**config.mk**
```make
export PLATFORM = asap7
export DESIGN_NAME = serial_subtractor_flat
export DESIGN_NICKNAME = d
export VERILOG_FILES = /design/src/rtl/serial_subtractor_if.sv /design/src/rtl/serial_subtractor.sv /design/src/flat_wrapper.sv
export SDC_FILE = /design/constraint.sdc
export NUM_CORES = 1
export LEC_CHECK = 0
export ABC_AREA = 1
export BUFFER_PORTS_ARGS = -buffer_cell BUFx2_ASAP7_75t_R
export CORE_UTILIZATION = 30
export CORNER = TC
export DETAILED_ROUTE_END_ITERATION = 10
export GPL_TIMING_DRIVEN = 0
export SYNTH_ARGS = -nofsm -noshare
export SYNTH_HDL_FRONTEND = slang
export SYNTH_SLANG_ARGS = --single-unit
export TNS_END_PERCENT = 10
```
**constraint.sdc**
```tcl
# times in ps, capacitances in fF
create_clock -name clk -period 480 [get_ports clk]
set_input_delay 48 -clock clk [delete_from_list [all_inputs] [get_ports clk]]
set_output_delay 48 -clock clk [all_outputs]
set_load 2 [all_outputs]
```
**src/rtl/serial_subtractor_if.sv**
```systemverilog
// Handshake and result bundle for the bit-serial subtractor.
// The master drives the operands and start; the slave returns the result and status.
interface serial_subtractor_if #(
  parameter int WIDTH = 8
) ();
  logic             start;
  logic [WIDTH-1:0] a;
  logic [WIDTH-1:0] b;
  logic             bin;
  logic [WIDTH-1:0] diff;
  logic             bout;
  logic             zero;
  logic             busy;
  logic             done;

  modport master (output start, a, b, bin, input diff, bout, zero, busy, done);
  modport slave  (input start, a, b, bin, output diff, bout, zero, busy, done);
endinterface

```
**src/rtl/serial_subtractor.sv**
```systemverilog
// Bit-serial subtractor: computes a - b - bin one bit per clock, LSB first,
// and presents a registered diff/bout/zero with a one-cycle done pulse.
module serial_subtractor #(
  parameter int WIDTH = 8
) (
  input  logic                clk,
  input  logic                rst,
  serial_subtractor_if.slave  bus
);

  localparam int CW = $clog2(WIDTH);
  localparam logic [CW-1:0] LAST = CW'(WIDTH - 1);

  typedef enum logic [1:0] {IDLE, SHIFT, DONE} state_t;

  state_t           state_q, state_d;
  logic [WIDTH-1:0] a_q, b_q, res_q;
  logic [CW-1:0]    cnt_q;
  logic             br_q;

  logic             bit_d, br_d;
  logic [WIDTH-1:0] res_d;

  // One full-subtractor cell working on the current LSBs.
  assign bit_d = a_q[0] ^ b_q[0] ^ br_q;
  assign br_d  = (~a_q[0] & b_q[0]) | (~(a_q[0] ^ b_q[0]) & br_q);
  assign res_d = {bit_d, res_q[WIDTH-1:1]};

  // NOTE: sequential state uses non-blocking assignments so every register
  // samples the pre-edge values regardless of statement order.
  always_ff @(posedge clk) begin
    if (rst) state_q <= IDLE;
    else     state_q <= state_d;
  end

  // NOTE: the default assignment first keeps this block free of inferred latches.
  always_comb begin
    state_d = state_q;
    case (state_q)
      IDLE:    if (bus.start) state_d = SHIFT;
      SHIFT:   if (cnt_q == LAST) state_d = DONE;
      DONE:    state_d = IDLE;
      default: state_d = IDLE;
    endcase
  end

  always_comb begin
    bus.busy = 1'b0;
    bus.done = 1'b0;
    case (state_q)
      SHIFT:   bus.busy = 1'b1;
      DONE:    bus.done = 1'b1;
      default: ;
    endcase
  end

  // Datapath. The last SHIFT edge forwards the final bit straight into the
  // output registers so the result is visible in the DONE cycle.
  always_ff @(posedge clk) begin
    if (rst) begin
      a_q      <= '0;
      b_q      <= '0;
      res_q    <= '0;
      cnt_q    <= '0;
      br_q     <= 1'b0;
      bus.diff <= '0;
      bus.bout <= 1'b0;
      bus.zero <= 1'b1;
    end else begin
      case (state_q)
        IDLE: begin
          if (bus.start) begin
            a_q   <= bus.a;
            b_q   <= bus.b;
            br_q  <= bus.bin;
            cnt_q <= '0;
          end
        end
        SHIFT: begin
          a_q   <= a_q >> 1;
          b_q   <= b_q >> 1;
          br_q  <= br_d;
          res_q <= res_d;
          cnt_q <= cnt_q + 1'b1;
          if (cnt_q == LAST) begin
            bus.diff <= res_d;
            bus.bout <= br_d;
            bus.zero <= (res_d == '0);
          end
        end
        default: ;
      endcase
    end
  end

endmodule
```
**src/flat_wrapper.sv**
```systemverilog
// flat-port wrapper written by rule: the top's interface ports become plain ports
module serial_subtractor_flat 
#(
  parameter int WIDTH = 8
)
  (clk, rst, bus_start, bus_a, bus_b, bus_bin, bus_diff, bus_bout, bus_zero, bus_busy, bus_done);
  serial_subtractor_if #(.WIDTH(WIDTH)) bus_i ();
  input  logic clk;
  input  logic rst;
  input wire logic [$bits(bus_i.start)-1:0] bus_start;
  input wire logic [$bits(bus_i.a)-1:0] bus_a;
  input wire logic [$bits(bus_i.b)-1:0] bus_b;
  input wire logic [$bits(bus_i.bin)-1:0] bus_bin;
  output wire logic [$bits(bus_i.diff)-1:0] bus_diff;
  output wire logic [$bits(bus_i.bout)-1:0] bus_bout;
  output wire logic [$bits(bus_i.zero)-1:0] bus_zero;
  output wire logic [$bits(bus_i.busy)-1:0] bus_busy;
  output wire logic [$bits(bus_i.done)-1:0] bus_done;
  assign bus_i.start = bus_start;
  assign bus_i.a = bus_a;
  assign bus_i.b = bus_b;
  assign bus_i.bin = bus_bin;
  assign bus_diff = bus_i.diff;
  assign bus_bout = bus_i.bout;
  assign bus_zero = bus_i.zero;
  assign bus_busy = bus_i.busy;
  assign bus_done = bus_i.done;
  serial_subtractor #(.WIDTH(WIDTH)) u_core (.clk(clk), .rst(rst), .bus(bus_i));
endmodule
```
==> results of run 1 <==
-- cell usage after synthesis --
| cell type | number |
|---|---|
| AOI21x1 | 26 |
| AOI22x1 | 6 |
| BUFx4 | 2 |
| NAND2x1 | 19 |
| DFFHQNx1 | 39 |
| AND2x2 | 4 |
| INVx4 | 1 |
| OA21x2 | 23 |
| BUFx12f | 5 |
| NAND2x2 | 3 |
| BUFx2 | 2 |
| NAND3x1 | 2 |
| BUFx4f | 2 |
| AND4x1 | 1 |
| OR2x2 | 1 |
| INVx1 | 33 |
| NOR2x2 | 1 |
| BUFx6f | 3 |
| INVx2 | 1 |
| NOR2x1 | 9 |
| AND3x1 | 1 |
| AO21x1 | 7 |
| NOR3x2 | 1 |
| OAI21x1 | 19 |
| FAx1 | 1 |
-- critical path, stage by stage (launching register included) --
cell,delay (ps)
DFFHQNx1,82
INVx2,20
NOR2x2,18
BUFx6f,28
BUFx2,23
-- per-layer routing --
layer  vias up  track usage (%)  wire length, µm
M1         752                -                -
M2         894             10.3              209
M3          49             8.60              210
M4          24             1.45               24
M5           0             1.81               26
M6           0                0                0
M7           -                0                0
-- how the worst min path moves through the flow --
stage                              end  slack (ps)  depth (start not counted)
detailed placement  u_core.bus.diff[3]          54                          1
global placement    u_core.bus.diff[5]          54                          1
floorplan           u_core.bus.diff[2]          52                          1
global route           u_core.res_q[7]          21                          3
CTS                    u_core.res_q[7]          23                          3
finish              u_core.bus.diff[7]          24                          3
-- sequential cells by signal, summed over array words and instances (netlist names) --
name	flops
u_core.br_q	1
u_core.bus.diff	8
u_core.res_q	7
u_core.a_q	8
u_core.state_q	2
u_core.bus.zero	1
u_core.bus.bout	1
u_core.b_q	8
u_core.cnt_q	3
-- cell type report --
cell class / instances / area (µm²)
Sequential cell: 39 / 11.4
Buffer: 14 / 2.33
Fill cell: 472 / 61.1
Inverter: 35 / 1.59
Tap cell: 72 / 2.10
Multi-Input combinational cell: 124 / 13.6
Timing Repair Buffer: 31 / 2.26
Clock buffer: 8 / 0.671
-- cells in the final DEF (no fill, tap or decap), types with 2 or more instances in the layout --
| cell type | Yosys | final |
|---|---|---|
| BUFx2 | 2 | 39 |
| DFFHQNx1 | 39 | 39 |
| INVx1 | 33 | 33 |
| AOI21x1 | 26 | 26 |
| OA21x2 | 23 | 23 |
| NAND2x1 | 19 | 19 |
| OAI21x1 | 19 | 19 |
| NOR2x1 | 9 | 9 |
| AO21x1 | 7 | 7 |
| AOI22x1 | 6 | 6 |
| BUFx12f | 5 | 5 |
| BUFx4f | 2 | 4 |
| AND2x2 | 4 | 4 |
| BUFx6f | 3 | 3 |
| NAND2x2 | 3 | 3 |
| BUFx4 | 2 | 2 |
| NAND3x1 | 2 | 2 |
-- where the power goes --
group	internal (W)	switching, W
Combinational	0.0000220	0.0000253
Sequential	0.000103	0.00000409
Clock	0.0000202	0.0000310
-- cell families after synthesis --
kind of cell	share of synthesized area, %
buffers and inverters	13.6
AOI/OAI and AO/OA	31.5
adders and majority gates	0.707
and+or+nand+nor	14.8
DFF	39.4
-- per-stage QoR --
step	total power (W)	setup slack, ps	hold slack [ps]	utilization [%]	cells
4_1_cts	0.000207	205	22.8	35.7	323
3_5_place_dp	0.000159	262	53.6	35.0	315
3_3_place_gp	0.000159	262	53.5	35.0	315
6_report	0.000205	207	24.2	35.7	323
5_1_grt	0.000212	196	21.0	35.7	323
2_1_floorplan	0.000152	276	52.1	-	212
==> impl_metrics.yaml, run 1 <==
run_status:
  outcome: "finished clean"
logic_synthesis:
  yosysUniqueCellTypes: 25
  syn_inst: 212
  postSynthAreaPerCell_um2: 0.136
  yosysWarnings: 1
  ys_seq_area_share_pct: 39.4
  synthesis.nets: 233
  ys_ff_latch: 39
  syn_area_um2: 28.9
  synth_area_leader_cell: "DFFHQNx1"
  synth_top_area_share_pct: 39.4
  synth_area_leaders: "DFFHQNx1, AOI21x1, OA21x2"
hold_path:
  holdCritStartpoint: "rst"
  hold_path.class: "input pin to flop"
cts:
  cts.sinks: 39
  worstSkewPairLatency_ps: 53
  cts_hold_buffers: 0
  cts_setup_buffers: 0
  clkTransAtPathRegs_ps: 36
  cts_tree: "done"
  cts_resized: 0
  cts_buffers: 5
  cts_htree_levels: 2
  clk_path_buf_depth: 2
  clock-root-buffer: "BUFx2"
critical_path:
  r2r_setup_slack_ps: 258
  ff2ff_path_depth: 5
  end_kind: "output port"
  required_ps: 432
  crit_fanout: 10
  cp-startpoint: "u_core.state_q[1]"
  crit_end: "bus_busy"
  r2r-end: "u_core.bus.diff[1]"
  r2r_start: "u_core.cnt_q[1]"
  cp.arrival_ps: 225
  path_class: "flop to output port"
  start_kind: "flop"
floorplan:
  fp.dieW_um: 11.8
  die_h_um: 11.8
  io-pin-count: 32
  core_um2: 95.0
  dieArea_um2: 139
  initial_core_util_pct: 30.4
  rows: 36
cells_and_area:
  drive_gt1_share_pct: 35.1
  syn_to_final_growth_pct: 17.4
  finalNetCount: 271
  n_antenna_cell: 0
  final_cell_area_um2: 33.9
grt:
  grt_max_degree: 12
  grt_pass1_vias: 1728
  grt_usage_pct: 4.51
  grt_first_pass_wirelength_um: 797
  grt_overflow: 0
sta:
  worst_slew_pin_slew_ps: 69.3
  rsz0062_at_grt: "false"
  max_slew_margin_pct: 78.4
  finalHoldViolations: 0
  fin_crit_ps: 273
  tns_ps: 0
  fmax_mhz: 3660
  setup_viol: 0
  clock_skew_ps: 4.64
  slew_violations: 0
  post-route-period-util_pct: 56.9
placement:
  port_buffers: 31
  place_congestion: 0.518
  dp_hpwl_um: 349
  place_area_um2: 33.2
pwr:
  leakage_nw: 28.2
  powerDensity_mw_per_mm2: 6060
  vdd_drop_max_mv: 1.24
drt:
  remaining_drc_errors: 0
  ant_nets: 0
  vias: 1719
  routed_wl_um: 470
  drt-initial-drc-count: 26
  vias_per_cell: 5.32
  wl_per_cell_um: 1.46
  firstDrtPassIters: 2
run:
  drv_cap: 0
No activity file was read; power rests on OpenSTA's default activity.
==> run 2: changes to the inputs <==
--- a/config.mk
+++ b/config.mk
@@ -5,7 +5,7 @@
 export SDC_FILE = /design/constraint.sdc
 export NUM_CORES = 1
 export LEC_CHECK = 0
-export ABC_AREA = 1
+export ABC_AREA = 0
 export BUFFER_PORTS_ARGS = -buffer_cell BUFx2_ASAP7_75t_R
 export CORE_UTILIZATION = 30
 export CORNER = TC
==> constraint.sdc (replaced) <==
# times in ps, capacitances in fF
create_clock -name clk -period 250 [get_ports clk]
set_input_delay 25 -clock clk [delete_from_list [all_inputs] [get_ports clk]]
set_output_delay 25 -clock clk [all_outputs]
set_load 2 [all_outputs]
==> run 2 against run 1 <==
Against the previous run: count of clock-buffer cells in the layout did not move; sequential share of layout area grew 1.1 points; critical path depth rose by 2; non-clock buffer count rose by 15; via count is 5.0% higher; sequential power up 91%; largest power group unchanged.
==> impl_metrics.yaml, run 2 <==
run_status:
  outcome: "finished clean"
pwr:
  leakage_nw: 27.3
  finalPower_w: 0.000376
  powerDensity_mw_per_mm2: 11400
  vdd_drop_max_mv: 3.00
logic_synthesis:
  synth_area_leader_cell: "DFFHQNx1"
  postSynthAreaPerCell_um2: 0.143
  synthesis.nets: 208
  yosysMostFrequentCell: "DFFHQNx1"
  ys_ff_latch: 39
  synthArstFlopShare_pct: 0
  synthFlopType: "DFFHQNx1"
  netlist_top_cells_count: "DFFHQNx1, NAND2x1, INVx1"
  synth_area_leaders: "DFFHQNx1, AOI221x1, NAND2x1"
  syn_inst: 187
  synth_top_area_share_pct: 42.6
  yosysWarnings: 1
  yosysUniqueCellTypes: 31
  ys_seq_area_share_pct: 42.6
  syn_area_um2: 26.7
drt:
  remaining_drc_errors: 0
  vias_per_cell: 5.82
  m4_length_um: 39
  firstDrtPassIters: 2
  wl_m3_um: 222
  ant_nets: 0
  wl_m2_um: 209
  vias: 1805
  wl_per_cell_um: 1.57
  routed_wl_um: 488
  drt-initial-drc-count: 58
  top_layer: "M5"
cells_and_area:
  finalNetCount: 262
  nFillCells: 444
  final_cell_mix: "BUFx2, DFFHQNx1, NAND2x1, INVx1, OA21x2"
  fin_cells: 310
  syn_to_final_growth_pct: 23.3
  drive_gt1_share_pct: 44.2
  final_common_cell: "BUFx2"
  final_cell_area_um2: 32.9
  n_antenna_cell: 0
  largestRegisters: "u_core.a_q x8, u_core.b_q x8, u_core.bus.diff x8"
critical_path:
  cp_num_buf_inv: 2
  cp_common_cell: "INVx1"
  path_cells: "INVx1 -> FAx1 -> INVx1 -> AND5x1 -> OR3x1 -> AND2x4"
  cp.arrival_ps: 290
  path_class: "flop to flop"
  slowest_delay_ps: 65
  slowest_stage: "FAx1"
  required_ps: 294
  cp_top_family: "simple AND/OR/NAND/NOR gates"
  end_kind: "flop"
  start_kind: "flop"
  crit_fanout: 2
cts:
  worstSkewPairLatency_ps: 53
  clock-root-buffer: "BUFx2"
  cts_tree: "done"
  cts.sinks: 39
  clkTransAtPathRegs_ps: 35
  cts_buffers: 5
  cts_htree_levels: 2
  clk_path_buf_depth: 2
floorplan:
  rows: 34
  io-pin-count: 32
  dieArea_um2: 131
  core_um2: 86.3
  fp.dieW_um: 11.4
  initial_core_util_pct: 30.9
  die_h_um: 11.4
sta:
  rsz0062_at_grt: "true"
  worst_slack_ps: 3.23
  post-route-period-util_pct: 98.7
  fmax_mhz: 4050
  finalHoldViolations: 0
  worst_slew_pin_slew_ps: 66.1
  setup_viol: 0
  tns_ps: 0
  fin_crit_ps: 247
  max_slew_margin_pct: 79.3
  clock_skew_ps: 4.78
  slew_violations: 0
placement:
  port_buffers: 31
  place_area_um2: 30.9
  place_congestion: 0.509
  dp.cells: 286
  post-place-ws_ps: -5.79
  dp_hpwl_um: 347
grt:
  grt_pass1_vias: 1702
  grt_overflow: 0
  grt_usage_pct: 4.73
  grt_first_pass_wirelength_um: 798
  grt_max_degree: 12
hold_path:
  hold_path.class: "input pin to flop"
run:
  drv_cap: 0
-- run 2: through the flow --
step                      hold slack, ps  util [%]
after floorplan                     39.3         -
after global placement              52.6      35.9
after detailed placement            53.2      35.9
after CTS                           5.37      37.9
after global routing                3.93      38.1
final                               7.47      38.1
-- run 2: power by group --
| group | total, W | internal (W) | switching (W) |
|---|---|---|---|
| Sequential | 0.000204 | 0.000196 | 0.00000846 |
| Combinational | 0.0000674 | 0.0000346 | 0.0000328 |
| Clock | 0.000104 | 0.0000449 | 0.0000594 |
-- run 2: final cells by class --
class / instances / area, µm² / share of cell area (%)
Multi-Input combinational cell: 112 / 12.7 / 38.7
Sequential cell: 39 / 11.4 / 34.6
Timing Repair Buffer: 47 / 3.48 / 10.6
Tap cell: 68 / 1.98 / 6.03
Buffer: 13 / 1.44 / 4.39
Inverter: 23 / 1.14 / 3.46
Clock buffer: 8 / 0.714 / 2.17
-- run 2: worst paths after layout --
check                                        start                 end  cells after the start  slack (ps)
worst max-delay path                   u_core.br_q     u_core.bus.zero                      6           3
worst min-delay path                       bus_bin         u_core.br_q                      3           7
worst max register to register         u_core.br_q     u_core.bus.zero                      6           3
worst min register to register  u_core.bus.diff[2]  u_core.bus.diff[2]                      1          51
-- run 2: cells by family (layout without fill, tap and decap cells) --
| family | after synthesis | in the layout | synth area share [%] |
|---|---|---|---|
| AO/OA/AOI/OAI | 65 | 65 | 30.7 |
| AND/OR/NAND/NOR | 45 | 45 | 15.7 |
| flip-flops | 39 | 39 | 42.6 |
| buffers and inverters | 36 | 91 | 9.62 |
| adder cells (fa/ha/maj) | 1 | 1 | 0.765 |
| XOR/XNOR | 1 | 1 | 0.601 |
-- run 2: tightest hold or removal path: cells and delay by family --
kind	cells	cell delay, ps
buffers and inverters	1	15
AOI/OAI and AO/OA	2	39
-- run 2: what timing repair did --
item,in CTS,in global routing
setup buffers,2,2
endpoints found under the setup margin,2,2
resized for setup,2,0
endpoints found under the hold margin,12,0
pin swaps,2,4
hold buffers,12,0
-- run 2: per-layer routing --
layer  vias up  global-route usage (%)
M7           -                       0
M6           0                       0
M5           0                    1.96
M4          20                    2.40
M3          74                    8.58
M2         958                    10.4
M1         753                       -
==> run 3: changes to the inputs <==
--- a/config.mk
+++ b/config.mk
@@ -11,6 +11,7 @@
 export CORNER = TC
 export DETAILED_ROUTE_END_ITERATION = 10
 export GPL_TIMING_DRIVEN = 0
+export REMOVE_ABC_BUFFERS = 1
 export SYNTH_ARGS = -nofsm -noshare
 export SYNTH_HDL_FRONTEND = slang
 export SYNTH_SLANG_ARGS = --single-unit
==> run 3 against run 2 <==
Against the previous run: the run now ends with setup timing unresolved; sequential cell count did not move; critical path type unchanged; routed wire length decreased by 5.7%; cell area down 2.9%; cell count is 3.2% lower; count of clock-buffer cells in the layout fell by 1; non-clock buffer count shrank 10; highest routed layer unchanged; critical endpoint unchanged; clock skew grew 0.40 ps; die area is the same; global-route usage down 0.32 points; sequential power is essentially flat.
==> impl_metrics.yaml, run 3 (same netlist as run 2, synthesis figures left out) <==
pwr:
  netSwitchingFraction_pct: 26.7
  finalPower_w: 0.000371
  p_seq_share_pct: 55.1
  switchingPower_w: 0.0000991
  leakage_nw: 25.8
  vdd_drop_max_mv: 3.08
  intPower_w: 0.000271
  p_clk_share_pct: 28.0
  powerDensity_mw_per_mm2: 11600
  combPwrFrac_pct: 16.9
floorplan:
  io-pin-count: 32
  rows: 34
  core_um2: 86.3
  initial_core_util_pct: 30.9
  fp.dieW_um: 11.4
  die_h_um: 11.4
  dieArea_um2: 131
hold_path:
  worstHoldEndpoint: "u_core.a_q[0]"
  hold_path_depth: 3
  holdCritStartpoint: "bus_a[0]"
  hold_path.class: "input pin to flop"
drt:
  vias_per_cell: 5.97
  remaining_drc_errors: 0
  firstDrtPassIters: 3
  wl_m2_um: 202
  drt-initial-drc-count: 49
  ant_nets: 0
  vias: 1790
  wl_per_cell_um: 1.53
  wl_m3_um: 207
  m4_length_um: 35
  routed_wl_um: 460
cts:
  worstSkewPairLatency_ps: 53
  cts.sinks: 39
  clk_path_buf_depth: 2
  clkTransAtPathRegs_ps: 36
  cts_htree_levels: 2
  cts_buffers: 5
  clock-root-buffer: "BUFx2"
  cts_tree: "done"
grt:
  grt_pass1_vias: 1715
  grt_overflow: 0
  grt_first_pass_wirelength_um: 763
  grt_max_degree: 30
  grt_usage_pct: 4.41
cells_and_area:
  syn_to_final_growth_pct: 19.7
  nFillCells: 420
  largestRegisters: "u_core.a_q x8, u_core.b_q x8, u_core.bus.diff x8"
  final_cell_mix: "BUFx2, DFFHQNx1, NAND2x1, INVx1, OA21x2"
  n_antenna_cell: 0
  final_common_cell: "BUFx2"
  finalNetCount: 253
  drive_gt1_share_pct: 43.1
run:
  drv_cap: 0
critical_path:
  required_ps: 304
  end_kind: "flop"
  r2r-end: "u_core.bus.zero"
  r2r_setup_slack_ps: -1
  path_class: "flop to flop"
  r2r_start: "u_core.state_q[0]"
  crit_fanout: 10
  ff2ff_path_depth: 4
  cp.arrival_ps: 305
  start_kind: "flop"
sta:
  fin_hold_ws_ps: 6.72
  slew_violations: 0
  max_slew_margin_pct: 53.7
  clock_skew_ps: 5.18
  rsz0062_at_grt: "true"
  worst_slew_pin_slew_ps: 148
  post-route-period-util_pct: 100
  finalHoldViolations: 0
  fmax_mhz: 3980
  fin_crit_ps: 251
  setup_viol: 1
  worst_slack_ps: -1.25
run_status:
  violations: "setup timing"
  outcome: "finished, violations left"
placement:
  port_buffers: 31
  post-place-ws_ps: -71.4
  dp_hpwl_um: 293
  place_congestion: 0.487
[run 3: power by group through the flow]
stage,Clock (W),Sequential (W),Combinational [W]
2_1_floorplan,0,0.000211,0.0000424
3_3_place_gp,0,0.000212,0.0000551
3_5_place_dp,0,0.000212,0.0000552
4_1_cts,0.000105,0.000205,0.0000600
5_1_grt,0.000111,0.000205,0.0000660
6_report,0.000104,0.000204,0.0000625
[run 3: how the worst max path moves through the flow]
stage | from | endpoint | slack (ps) | cells past startpoint
3_3_place_gp | u_core.state_q[1] | u_core.a_q[1] | -71 | 4
5_1_grt | u_core.state_q[0] | u_core.bus.zero | -6 | 4
3_5_place_dp | u_core.state_q[1] | u_core.a_q[1] | -71 | 4
2_1_floorplan | u_core.state_q[1] | u_core.a_q[1] | -48 | 4
4_1_cts | u_core.state_q[1] | bus_busy | -6 | 3
6_report | u_core.state_q[0] | u_core.bus.zero | -1 | 4
[run 3: worst max-delay path: stages (launching register included)]
cell and delay [ps]:
DFFHQNx2 78, BUFx3 30, OR5x2 79, OR3x1 40, AND2x4 21
[run 3: layer usage]
metal / GRT usage, % / part of all wire, % / up-vias
M3: 8.09 / 45 / 65
M5: 1.43 / 3.0 / 0
M7: 0 / 0 / -
M4: 2.28 / 7.6 / 15
M1: - / - / 735
M2: 9.90 / 44 / 975
M6: 0 / 0 / 0
[run 3: per-stage QoR]
step           utilization [%]  setup TNS [ps]  std cells  instance area, µm²
2_1_floorplan                -            -224        174                25.2
3_3_place_gp              34.2            -785        273                29.5
3_5_place_dp              34.2            -793        273                29.5
4_1_cts                   36.3           -5.95        294                31.3
5_1_grt                   37.0           -7.00        300                31.9
6_report                  37.0           -1.25        300                31.9
[run 3: what timing repair did]
item	in CTS	in global routing
setup buffers	1	6
hold buffers	12	0
endpoints found under the hold margin	12	0
endpoints found under the setup margin	28	3
pin swaps	1	1
gates cloned	1	0
resized for setup	6	1
[run 3: area by class of cell]
class	count	area [µm²]	area share, %
tap	68	1.98	6.21
multi-input combinational	113	12.9	40.4
clock buffer	7	0.685	2.15
sequential	39	11.4	35.7
timing repair buffer	50	3.82	12.0
inverter	23	1.15	3.61
